### config.mk
export PLATFORM = asap7
export DESIGN_NAME = wb_commit
export DESIGN_NICKNAME = d
export VERILOG_FILES = /design/src/rtl/wb_commit.sv
export SDC_FILE = /design/constraint.sdc
export NUM_CORES = 2
export LEC_CHECK = 0
export BUFFER_PORTS_ARGS = -buffer_cell BUFx4_ASAP7_75t_R
export CAP_MARGIN = 30
export CORE_ASPECT_RATIO = 0.8
export CORE_MARGIN = 1
export CORE_UTILIZATION = 63
export CORNER = BC
export CTS_CLUSTER_SIZE = 30
export DETAILED_ROUTE_END_ITERATION = 7
export GPL_ROUTABILITY_DRIVEN = 0
export PLACE_DENSITY_LB_ADDON = 0.08
export SKIP_LAST_GASP = 1
export SYNTH_ARGS = -nofsm -noshare
export SYNTH_HDL_FRONTEND = slang
export SYNTH_SLANG_ARGS = --single-unit
export TNS_END_PERCENT = 20
### constraint.sdc
# times in ps, capacitances in fF
create_clock -name clk -period 205 [get_ports clk]
set_input_delay 10.25 -clock clk [delete_from_list [all_inputs] [get_ports clk]]
set_output_delay 10.25 -clock clk [all_outputs]
set_load 2 [all_outputs]
### src/rtl/wb_commit.sv
// wb_commit: write-back commit unit.
// Holds the architectural GPR file, HI/LO and LLbit, applies the MEM/WB
// bundle writes every cycle and serves the ID-stage GPR reads and the
// EX-stage HI/LO/LLbit reads.
// Optional feature macro: WB_BYPASS_EN. When defined, the values being
// committed this cycle are forwarded to the read outputs in the same cycle.
// Without it, every output reflects stored state only.
module wb_commit #(
    parameter int DATA_W  = 32,
    parameter int ADDR_W  = 5,
    parameter int REG_NUM = 32
) (
    input  logic              clk,
    input  logic              rst,
    input  logic              flush,
    input  logic              wb_wreg,
    input  logic [ADDR_W-1:0] wb_wd,
    input  logic [DATA_W-1:0] wb_wdata,
    input  logic              wb_whilo,
    input  logic [DATA_W-1:0] wb_hi,
    input  logic [DATA_W-1:0] wb_lo,
    input  logic              wb_LLbit_we,
    input  logic              wb_LLbit_value,
    input  logic              re1,
    input  logic [ADDR_W-1:0] raddr1,
    input  logic              re2,
    input  logic [ADDR_W-1:0] raddr2,
    output logic [DATA_W-1:0] rdata1,
    output logic [DATA_W-1:0] rdata2,
    output logic [DATA_W-1:0] hi_o,
    output logic [DATA_W-1:0] lo_o,
    output logic              LLbit_o
);

    // Entry 0 is never written, so it stays at its reset value of zero.
    logic [DATA_W-1:0] regs_r [REG_NUM];
    logic [DATA_W-1:0] hi_r;
    logic [DATA_W-1:0] lo_r;
    logic              llbit_r;

    logic [DATA_W-1:0] rdata1_s;
    logic [DATA_W-1:0] rdata2_s;
    logic [DATA_W-1:0] hi_s;
    logic [DATA_W-1:0] lo_s;
    logic              llbit_s;

    // GPR file: clear on reset, commit non-zero-address writes on each edge.
    always_ff @(posedge clk or negedge rst) begin
        if (!rst) begin
            for (int i = 0; i < REG_NUM; i++) begin
                regs_r[i] <= {DATA_W{1'b0}};
            end
        end else begin
            if (wb_wreg && (wb_wd != {ADDR_W{1'b0}})) begin
                regs_r[wb_wd] <= wb_wdata;
            end
        end
    end

    // HI/LO pair: always written together.
    always_ff @(posedge clk or negedge rst) begin
        if (!rst) begin
            hi_r <= {DATA_W{1'b0}};
            lo_r <= {DATA_W{1'b0}};
        end else begin
            if (wb_whilo) begin
                hi_r <= wb_hi;
                lo_r <= wb_lo;
            end
        end
    end

    // LLbit: an exception flush breaks any outstanding LL/SC pair.
    always_ff @(posedge clk or negedge rst) begin
        if (!rst) begin
            llbit_r <= 1'b0;
        end else if (flush) begin
            llbit_r <= 1'b0;
        end else if (wb_LLbit_we) begin
            llbit_r <= wb_LLbit_value;
        end else begin
            llbit_r <= llbit_r;
        end
    end

    // GPR read port 1: gated by reset, enable and the zero register.
    always_comb begin
        rdata1_s = {DATA_W{1'b0}};
        if (!rst) begin
            rdata1_s = {DATA_W{1'b0}};
        end else if (!re1) begin
            rdata1_s = {DATA_W{1'b0}};
        end else if (raddr1 == {ADDR_W{1'b0}}) begin
            rdata1_s = {DATA_W{1'b0}};
        end else begin
`ifdef WB_BYPASS_EN
            if (wb_wreg && (raddr1 == wb_wd)) begin
                rdata1_s = wb_wdata;
            end else begin
                rdata1_s = regs_r[raddr1];
            end
`else
            rdata1_s = regs_r[raddr1];
`endif
        end
    end

    // GPR read port 2: same structure as port 1 so equal addresses match.
    always_comb begin
        rdata2_s = {DATA_W{1'b0}};
        if (!rst) begin
            rdata2_s = {DATA_W{1'b0}};
        end else if (!re2) begin
            rdata2_s = {DATA_W{1'b0}};
        end else if (raddr2 == {ADDR_W{1'b0}}) begin
            rdata2_s = {DATA_W{1'b0}};
        end else begin
`ifdef WB_BYPASS_EN
            if (wb_wreg && (raddr2 == wb_wd)) begin
                rdata2_s = wb_wdata;
            end else begin
                rdata2_s = regs_r[raddr2];
            end
`else
            rdata2_s = regs_r[raddr2];
`endif
        end
    end

    // HI/LO read: stored values, or the pair being committed when bypassing.
    always_comb begin
        hi_s = {DATA_W{1'b0}};
        lo_s = {DATA_W{1'b0}};
        if (!rst) begin
            hi_s = {DATA_W{1'b0}};
            lo_s = {DATA_W{1'b0}};
        end else begin
`ifdef WB_BYPASS_EN
            if (wb_whilo) begin
                hi_s = wb_hi;
                lo_s = wb_lo;
            end else begin
                hi_s = hi_r;
                lo_s = lo_r;
            end
`else
            hi_s = hi_r;
            lo_s = lo_r;
`endif
        end
    end

    // LLbit read: stored bit, or the bit about to be committed when bypassing.
    always_comb begin
        llbit_s = 1'b0;
        if (!rst) begin
            llbit_s = 1'b0;
        end else begin
`ifdef WB_BYPASS_EN
            if (flush) begin
                llbit_s = 1'b0;
            end else if (wb_LLbit_we) begin
                llbit_s = wb_LLbit_value;
            end else begin
                llbit_s = llbit_r;
            end
`else
            llbit_s = llbit_r;
`endif
        end
    end

    assign rdata1  = rdata1_s;
    assign rdata2  = rdata2_s;
    assign hi_o    = hi_s;
    assign lo_o    = lo_s;
    assign LLbit_o = llbit_s;

endmodule

== After elaboration in Yosys (flattened, before gate mapping) ==
Cells that the tools add are included.

* Logic and storage cells: 68
* Output and inout port bits: 129
* Flip-flop bits (word level): 1,089

* Reductions and logical operators: 6
* Order comparisons: 4
* Bitwise logic cells: 3
* Multiplexer cells: 20

{| class="wikitable"
|+ Operators with widths
! operator !! count
|-
| $bwmux 1024 || 1
|-
| $mux 32 || 13
|-
| $bmux 32 s5 || 2
|-
| $demux 32 s5 || 1
|-
| $ge 6x6->1 const B || 3
|-
| $not 5->6 || 3
|-
| $logic_not 5->1 || 2
|-
| $lt 6x1->1 const B || 1
|-
| $reduce_bool 5->1 || 1
|-
| $mux 1 || 3
|-
| $logic_and 1x1->1 || 2
|-
| $reduce_bool 2->1 || 1
|}

== Longest topological paths before layout ==
* Word-level depth: 7
* Gate-level depth with buffers: 9
* Depth with buffers taken out: 5

== Least setup slack after synthesis ==
OpenSTA, ideal clock, no wires.

* Kind: input port to output port
* From: input port raddr2[3]
* To: output port rdata2[2]
* Data required time: 194.8 ps
* Path slack: 33.1 ps
* Stages on the path: 7
* Arrival: 161.7 ps
* Cells stage by stage: BUFx2 INVx1 AND2x2 BUFx2 OA21x2 OR3x1 OA221x2

* Longest elaborated chain between the ends: 7

{| class="wikitable"
|+ RTL lines
! what !! line !! text
|-
| from (decl) || 27 || <nowiki>input logic [ADDR_W-1:0] raddr2,</nowiki>
|-
| $not 5->6 (not written as such) || 125 || <nowiki>rdata2_s = regs_r[raddr2];</nowiki>
|-
| $bmux 32 s5 || 125 ||
|-
| $mux 32 (not written as such) (2 in a row) || 125 ||
|-
| $mux 32 (*) || 115 || <nowiki>end else if (raddr2 == {ADDR_W{1'b0}}) begin</nowiki>
|-
| $mux 32 (*) || 113 || <nowiki>end else if (!re2) begin</nowiki>
|-
| $mux 32 (*) || 111 || <nowiki>if (!rst) begin</nowiki>
|-
| to (decl) || 29 || <nowiki>output logic [DATA_W-1:0] rdata2,</nowiki>
|}

Every way passes the cells marked *; elsewhere a longest branch is shown, timed or not. The select of a mux whose other input is x is not followed.

== Worst setup path in the final report ==
* From: register regs_r[297] (netlist bit)
* To: output port rdata1[9]

* Longest elaborated chain between the ends: 6

{| class="wikitable"
|+ RTL lines
! what !! line !! text
|-
| from (decl) || 36 || <nowiki>logic [DATA_W-1:0] regs_r [REG_NUM];</nowiki>
|-
| from (signal, indexed assignment) || 51 || <nowiki>regs_r[i] <= {DATA_W{1'b0}};</nowiki>
|-
| from (signal, indexed assignment) || 55 || <nowiki>regs_r[wb_wd] <= wb_wdata;</nowiki>
|-
| $bmux 32 s5 || 103 || <nowiki>rdata1_s = regs_r[raddr1];</nowiki>
|-
| $mux 32 (not written as such) (2 in a row) || 103 ||
|-
| $mux 32 || 93 || <nowiki>end else if (raddr1 == {ADDR_W{1'b0}}) begin</nowiki>
|-
| $mux 32 || 91 || <nowiki>end else if (!re1) begin</nowiki>
|-
| $mux 32 || 89 || <nowiki>if (!rst) begin</nowiki>
|-
| to (decl) || 28 || <nowiki>output logic [DATA_W-1:0] rdata1,</nowiki>
|}

Every way passes these cells. The select of a mux whose other input is x is not followed.

==> run_results.csv <==
group,metric,value,unit
status,status,"finished, violations left",
status,violations,"setup timing",
floorplan,floorplan.core_area,1520,um2
cts,cts.root.buffer_cell,"BUFx16f_ASAP7_75t_R",
logic_synthesis,avgSynthCellArea,0.130,um2
route,first_pass_iteration_count_of_the_detailed_router,8,
grt,grtUsagem2,48.1,%
sta,setup_repair_after_global_routing_missed_its_margin,"yes",
power,netSwitchingPower,8.84,mW
setup_path,critical_path_required,195,ps
floorplan,floorplan.die_area,1690,um2
final_layout,layout-area-overhead-vs-synth,17.7,%
logic_synthesis,synthDistinctLibCells,33,
route,wirelength,31800,um
final_layout,finalNonFillerCells,9616,
sta,hold_viol_final,0,
power,clockPowerShare,25.8,%
setup_path,reg2reg_depth,7,
power,power.static_leakage,598,nW
sta,setup_viol,106,
grt,globalRouteTotalUtil,21.9,%
setup_path,cp.arrival,268,ps
cts,path_clk_slew,18,ps
final_layout,layout_common_cells,"1383 x AO21x1_ASAP7_75t_R, 1138 x NOR2x1_ASAP7_75t_R, 1057 x DFFASRHQNx1_ASAP7_75t_R, 1057 x TIEHIx1_ASAP7_75t_R, 720 x NAND2x1_ASAP7_75t_R",
route,drt_first_iter_violations,3043,
grt,grt_start_max_net_pins,104,
power,internal_power,18.5,mW
sta,fin_crit_sh,136,%
hold_path,worst_hold_path_ep,"regs_r[49]",
sta,finalCriticalPeriod,279,ps
power,fraction_of_power_consumed_by_sequential_logic,41.2,%
setup_path,cp-end-kind,"output pin",
logic_synthesis,proportion_of_synthesized_chip_area_in_sequential_cells,41.6,%
grt,use_m3,43.5,%
cts,cts_buffers,53,
setup_path,startpoint_type,"register",
sta,fin_hold_ws,10.3,ps
grt,grt.busiest_layer,"M2",
placed_design,placed_cells,8901,
route,num_vias,82473,
grt,first_global_vias,69988,
power,power.combinational.fraction,33.0,%
final_layout,fin_area,1130,um2
final_layout,post_route_cells_drive_above_1_share,30.2,%
sta,total_negative_slack,-5010,ps
cts,cts_tree,"built",
logic_synthesis,synth_top_cell_area_share,41.6,%
route,routedWlPerCell,3.31,um
final_layout,design.final.nets,9368,
placed_design,dpl.hpwl,20800,um
placed_design,dpl_worst_slack,-35.5,ps
route,residual_drc,0,
power,finalPower,27.4,mW
final_layout,commonest_non_fill_non_tap_cell_in_the_layout,"AO21x1_ASAP7_75t_R",
logic_synthesis,synth.top_cells.by_area,"DFFASRHQNx1_ASAP7_75t_R 42%, AO21x1_ASAP7_75t_R 13%, NOR2x1_ASAP7_75t_R 10%, OA211x2_ASAP7_75t_R 8.4%, NAND2x1_ASAP7_75t_R 6.5%",
grt,grtUsagem4,9.86,%
setup_path,timing_worst_setup_path_type,"register to output pin",
power,sw_frac_of_total,32.3,%
cts,clock_path_buffers,3,
floorplan,die_width,45.7,um
route,drtAntennaViolNets,0,
sta,max_slew_margin,16.1,%
setup_path,worst-r2r-setup-slack,59,ps
power,power.ir.vdd_worst,22.9,mV
setup_path,reg2reg_to,"llbit_r",
placed_design,placed_area,1060,um2
logic_synthesis,yosys_warnings,1,
final_layout,insertedDiodeCount,0,
floorplan,rows,129,
hold_path,hp-class,"input port to register",
floorplan,die_height,37.0,um
sta,max_freq,3590,MHz
flow_run,max_cap_violations,0,
hold_path,timing.hold.worst.start,"wb_wdata[17]",
setup_path,r2r-start,"llbit_r",
final_layout,finalCoreUtilization,74.5,%
cts,ctsHtreeMaxLevel,2,
route,post_drt_via_cell_ratio,8.58,
logic_synthesis,postSynth.topFlopCell,"DFFASRHQNx1_ASAP7_75t_R",
floorplan,ios,249,
cts,cts_sinks,1057,
placed_design,port_buffers,248,
grt,grt_first_pass_wirelength,44600,um
logic_synthesis,postSynth.asyncResetShare,100,%
sta,worst-slew-pin-transition,268,ps
setup_path,crit_path_max_fo,3,
sta,report.final.slew_viol_count,0,
logic_synthesis,syn-cell-area,963,um2
sta,clock-skew-final,0,ps
floorplan,start_util,63.3,%
hold_path,whs_path_depth,4,
cts,clock_latency,78,ps
sta,worst_slack,-73.6,ps
grt,gr-total-overflow,0,
logic_synthesis,yosys_reg_bits,1057,
logic_synthesis,syn_inst,7386,
power,power.density,24100,nW/um2
logic_synthesis,cell_type_with_the_largest_total_area_after_synthesis,"DFFASRHQNx1_ASAP7_75t_R",
final_layout,fillerInstances,7623,
flip-flops by register name, indices dropped and copies added, names as in the netlist:
signal   cells
llbit_r      1
regs_r     992
hi_r        32
lo_r        32
area by class of cell:
type	count	area [um2]	share of cell area [%]
tie cells	1057	46.2	4.08
multi-input cells	4968	477	42.1
clock buffers	78	27.7	2.45
inverters	626	27.5	2.43
well taps	323	9.42	0.831
flip-flops and latches	1057	401	35.4
repair buffers	1485	143	12.6
clock inverters	22	1.92	0.170
logic make-up after synthesis:
family / Yosys count / synth area share, %
other: 1 / 0.00454
AND/OR/NAND/NOR: 2414 / 22.0
AO/OA/AOI/OAI: 2554 / 27.5
buffers and inverters: 1360 / 8.91
flip-flops: 1057 / 41.6
critical path, cell delays in order, from the launching register on:
cell	delay, ps
DFFASRHQNx1_ASAP7_75t_R	54
NAND2x1_ASAP7_75t_R	16
OA21x2_ASAP7_75t_R	19
AO221x1_ASAP7_75t_R	23
OR4x1_ASAP7_75t_R	16
AND3x2_ASAP7_75t_R	31
BUFx4_ASAP7_75t_R	26
timing repair:
action | 4_1_cts | 5_1_grt
setup buffers | 17 | 33
gates resized for setup | 29 | 24
setup endpoints to repair | 64 | 100
hold endpoints to repair | 1640 | 0
cloned | 0 | 0
pin swaps | 16 | 34
hold buffers | 564 | 0
routing by layer:
layer | vias up | wire [um] | part of all wire, %
M4 | 1176 | 6930 | 22
M6 | 4 | 62 | 0.20
M1 | 27548 | - | -
M2 | 43993 | 8240 | 26
M3 | 9693 | 14900 | 47
M5 | 59 | 1610 | 5.0
M7 | - | 9 | 0.028
synthesized netlist by cell type (39+ instances only):
cell type                count
BUFx2_ASAP7_75t_R          605
AO221x1_ASAP7_75t_R        122
NAND2x1_ASAP7_75t_R        720
OA211x2_ASAP7_75t_R        690
AO21x1_ASAP7_75t_R        1383
BUFx3_ASAP7_75t_R           90
NOR2x1_ASAP7_75t_R        1138
AOI22x1_ASAP7_75t_R         42
OR4x1_ASAP7_75t_R           39
AND3x1_ASAP7_75t_R         180
OA21x2_ASAP7_75t_R         248
OR3x1_ASAP7_75t_R          117
AND2x2_ASAP7_75t_R         200
DFFASRHQNx1_ASAP7_75t_R   1057
INVx1_ASAP7_75t_R          623
power groups by stage:
stage          logic [mW]  clock network [mW]  registers (mW)
5_1_grt              9.32                7.21            11.4
2_1_floorplan        6.90                   0            11.2
4_1_cts              8.73                6.98            11.2
6_report             9.03                7.05            11.3
3_3_place_gp         8.22                   0            11.4
3_5_place_dp         8.32                   0            11.4
worst max path at each step:
stage,cells past startpoint,to,slack (ps),startpoint
3_3_place_gp,8,rdata2[23],-34,raddr2[1]
4_1_cts,6,rdata2[0],-84,regs_r[128]
3_5_place_dp,9,rdata2[6],-36,raddr2[0]
6_report,6,rdata1[9],-74,regs_r[297]
5_1_grt,7,rdata1[0],-81,regs_r[768]
2_1_floorplan,7,rdata2[2],33,raddr2[3]
Power figures use the tool's default switching activity.
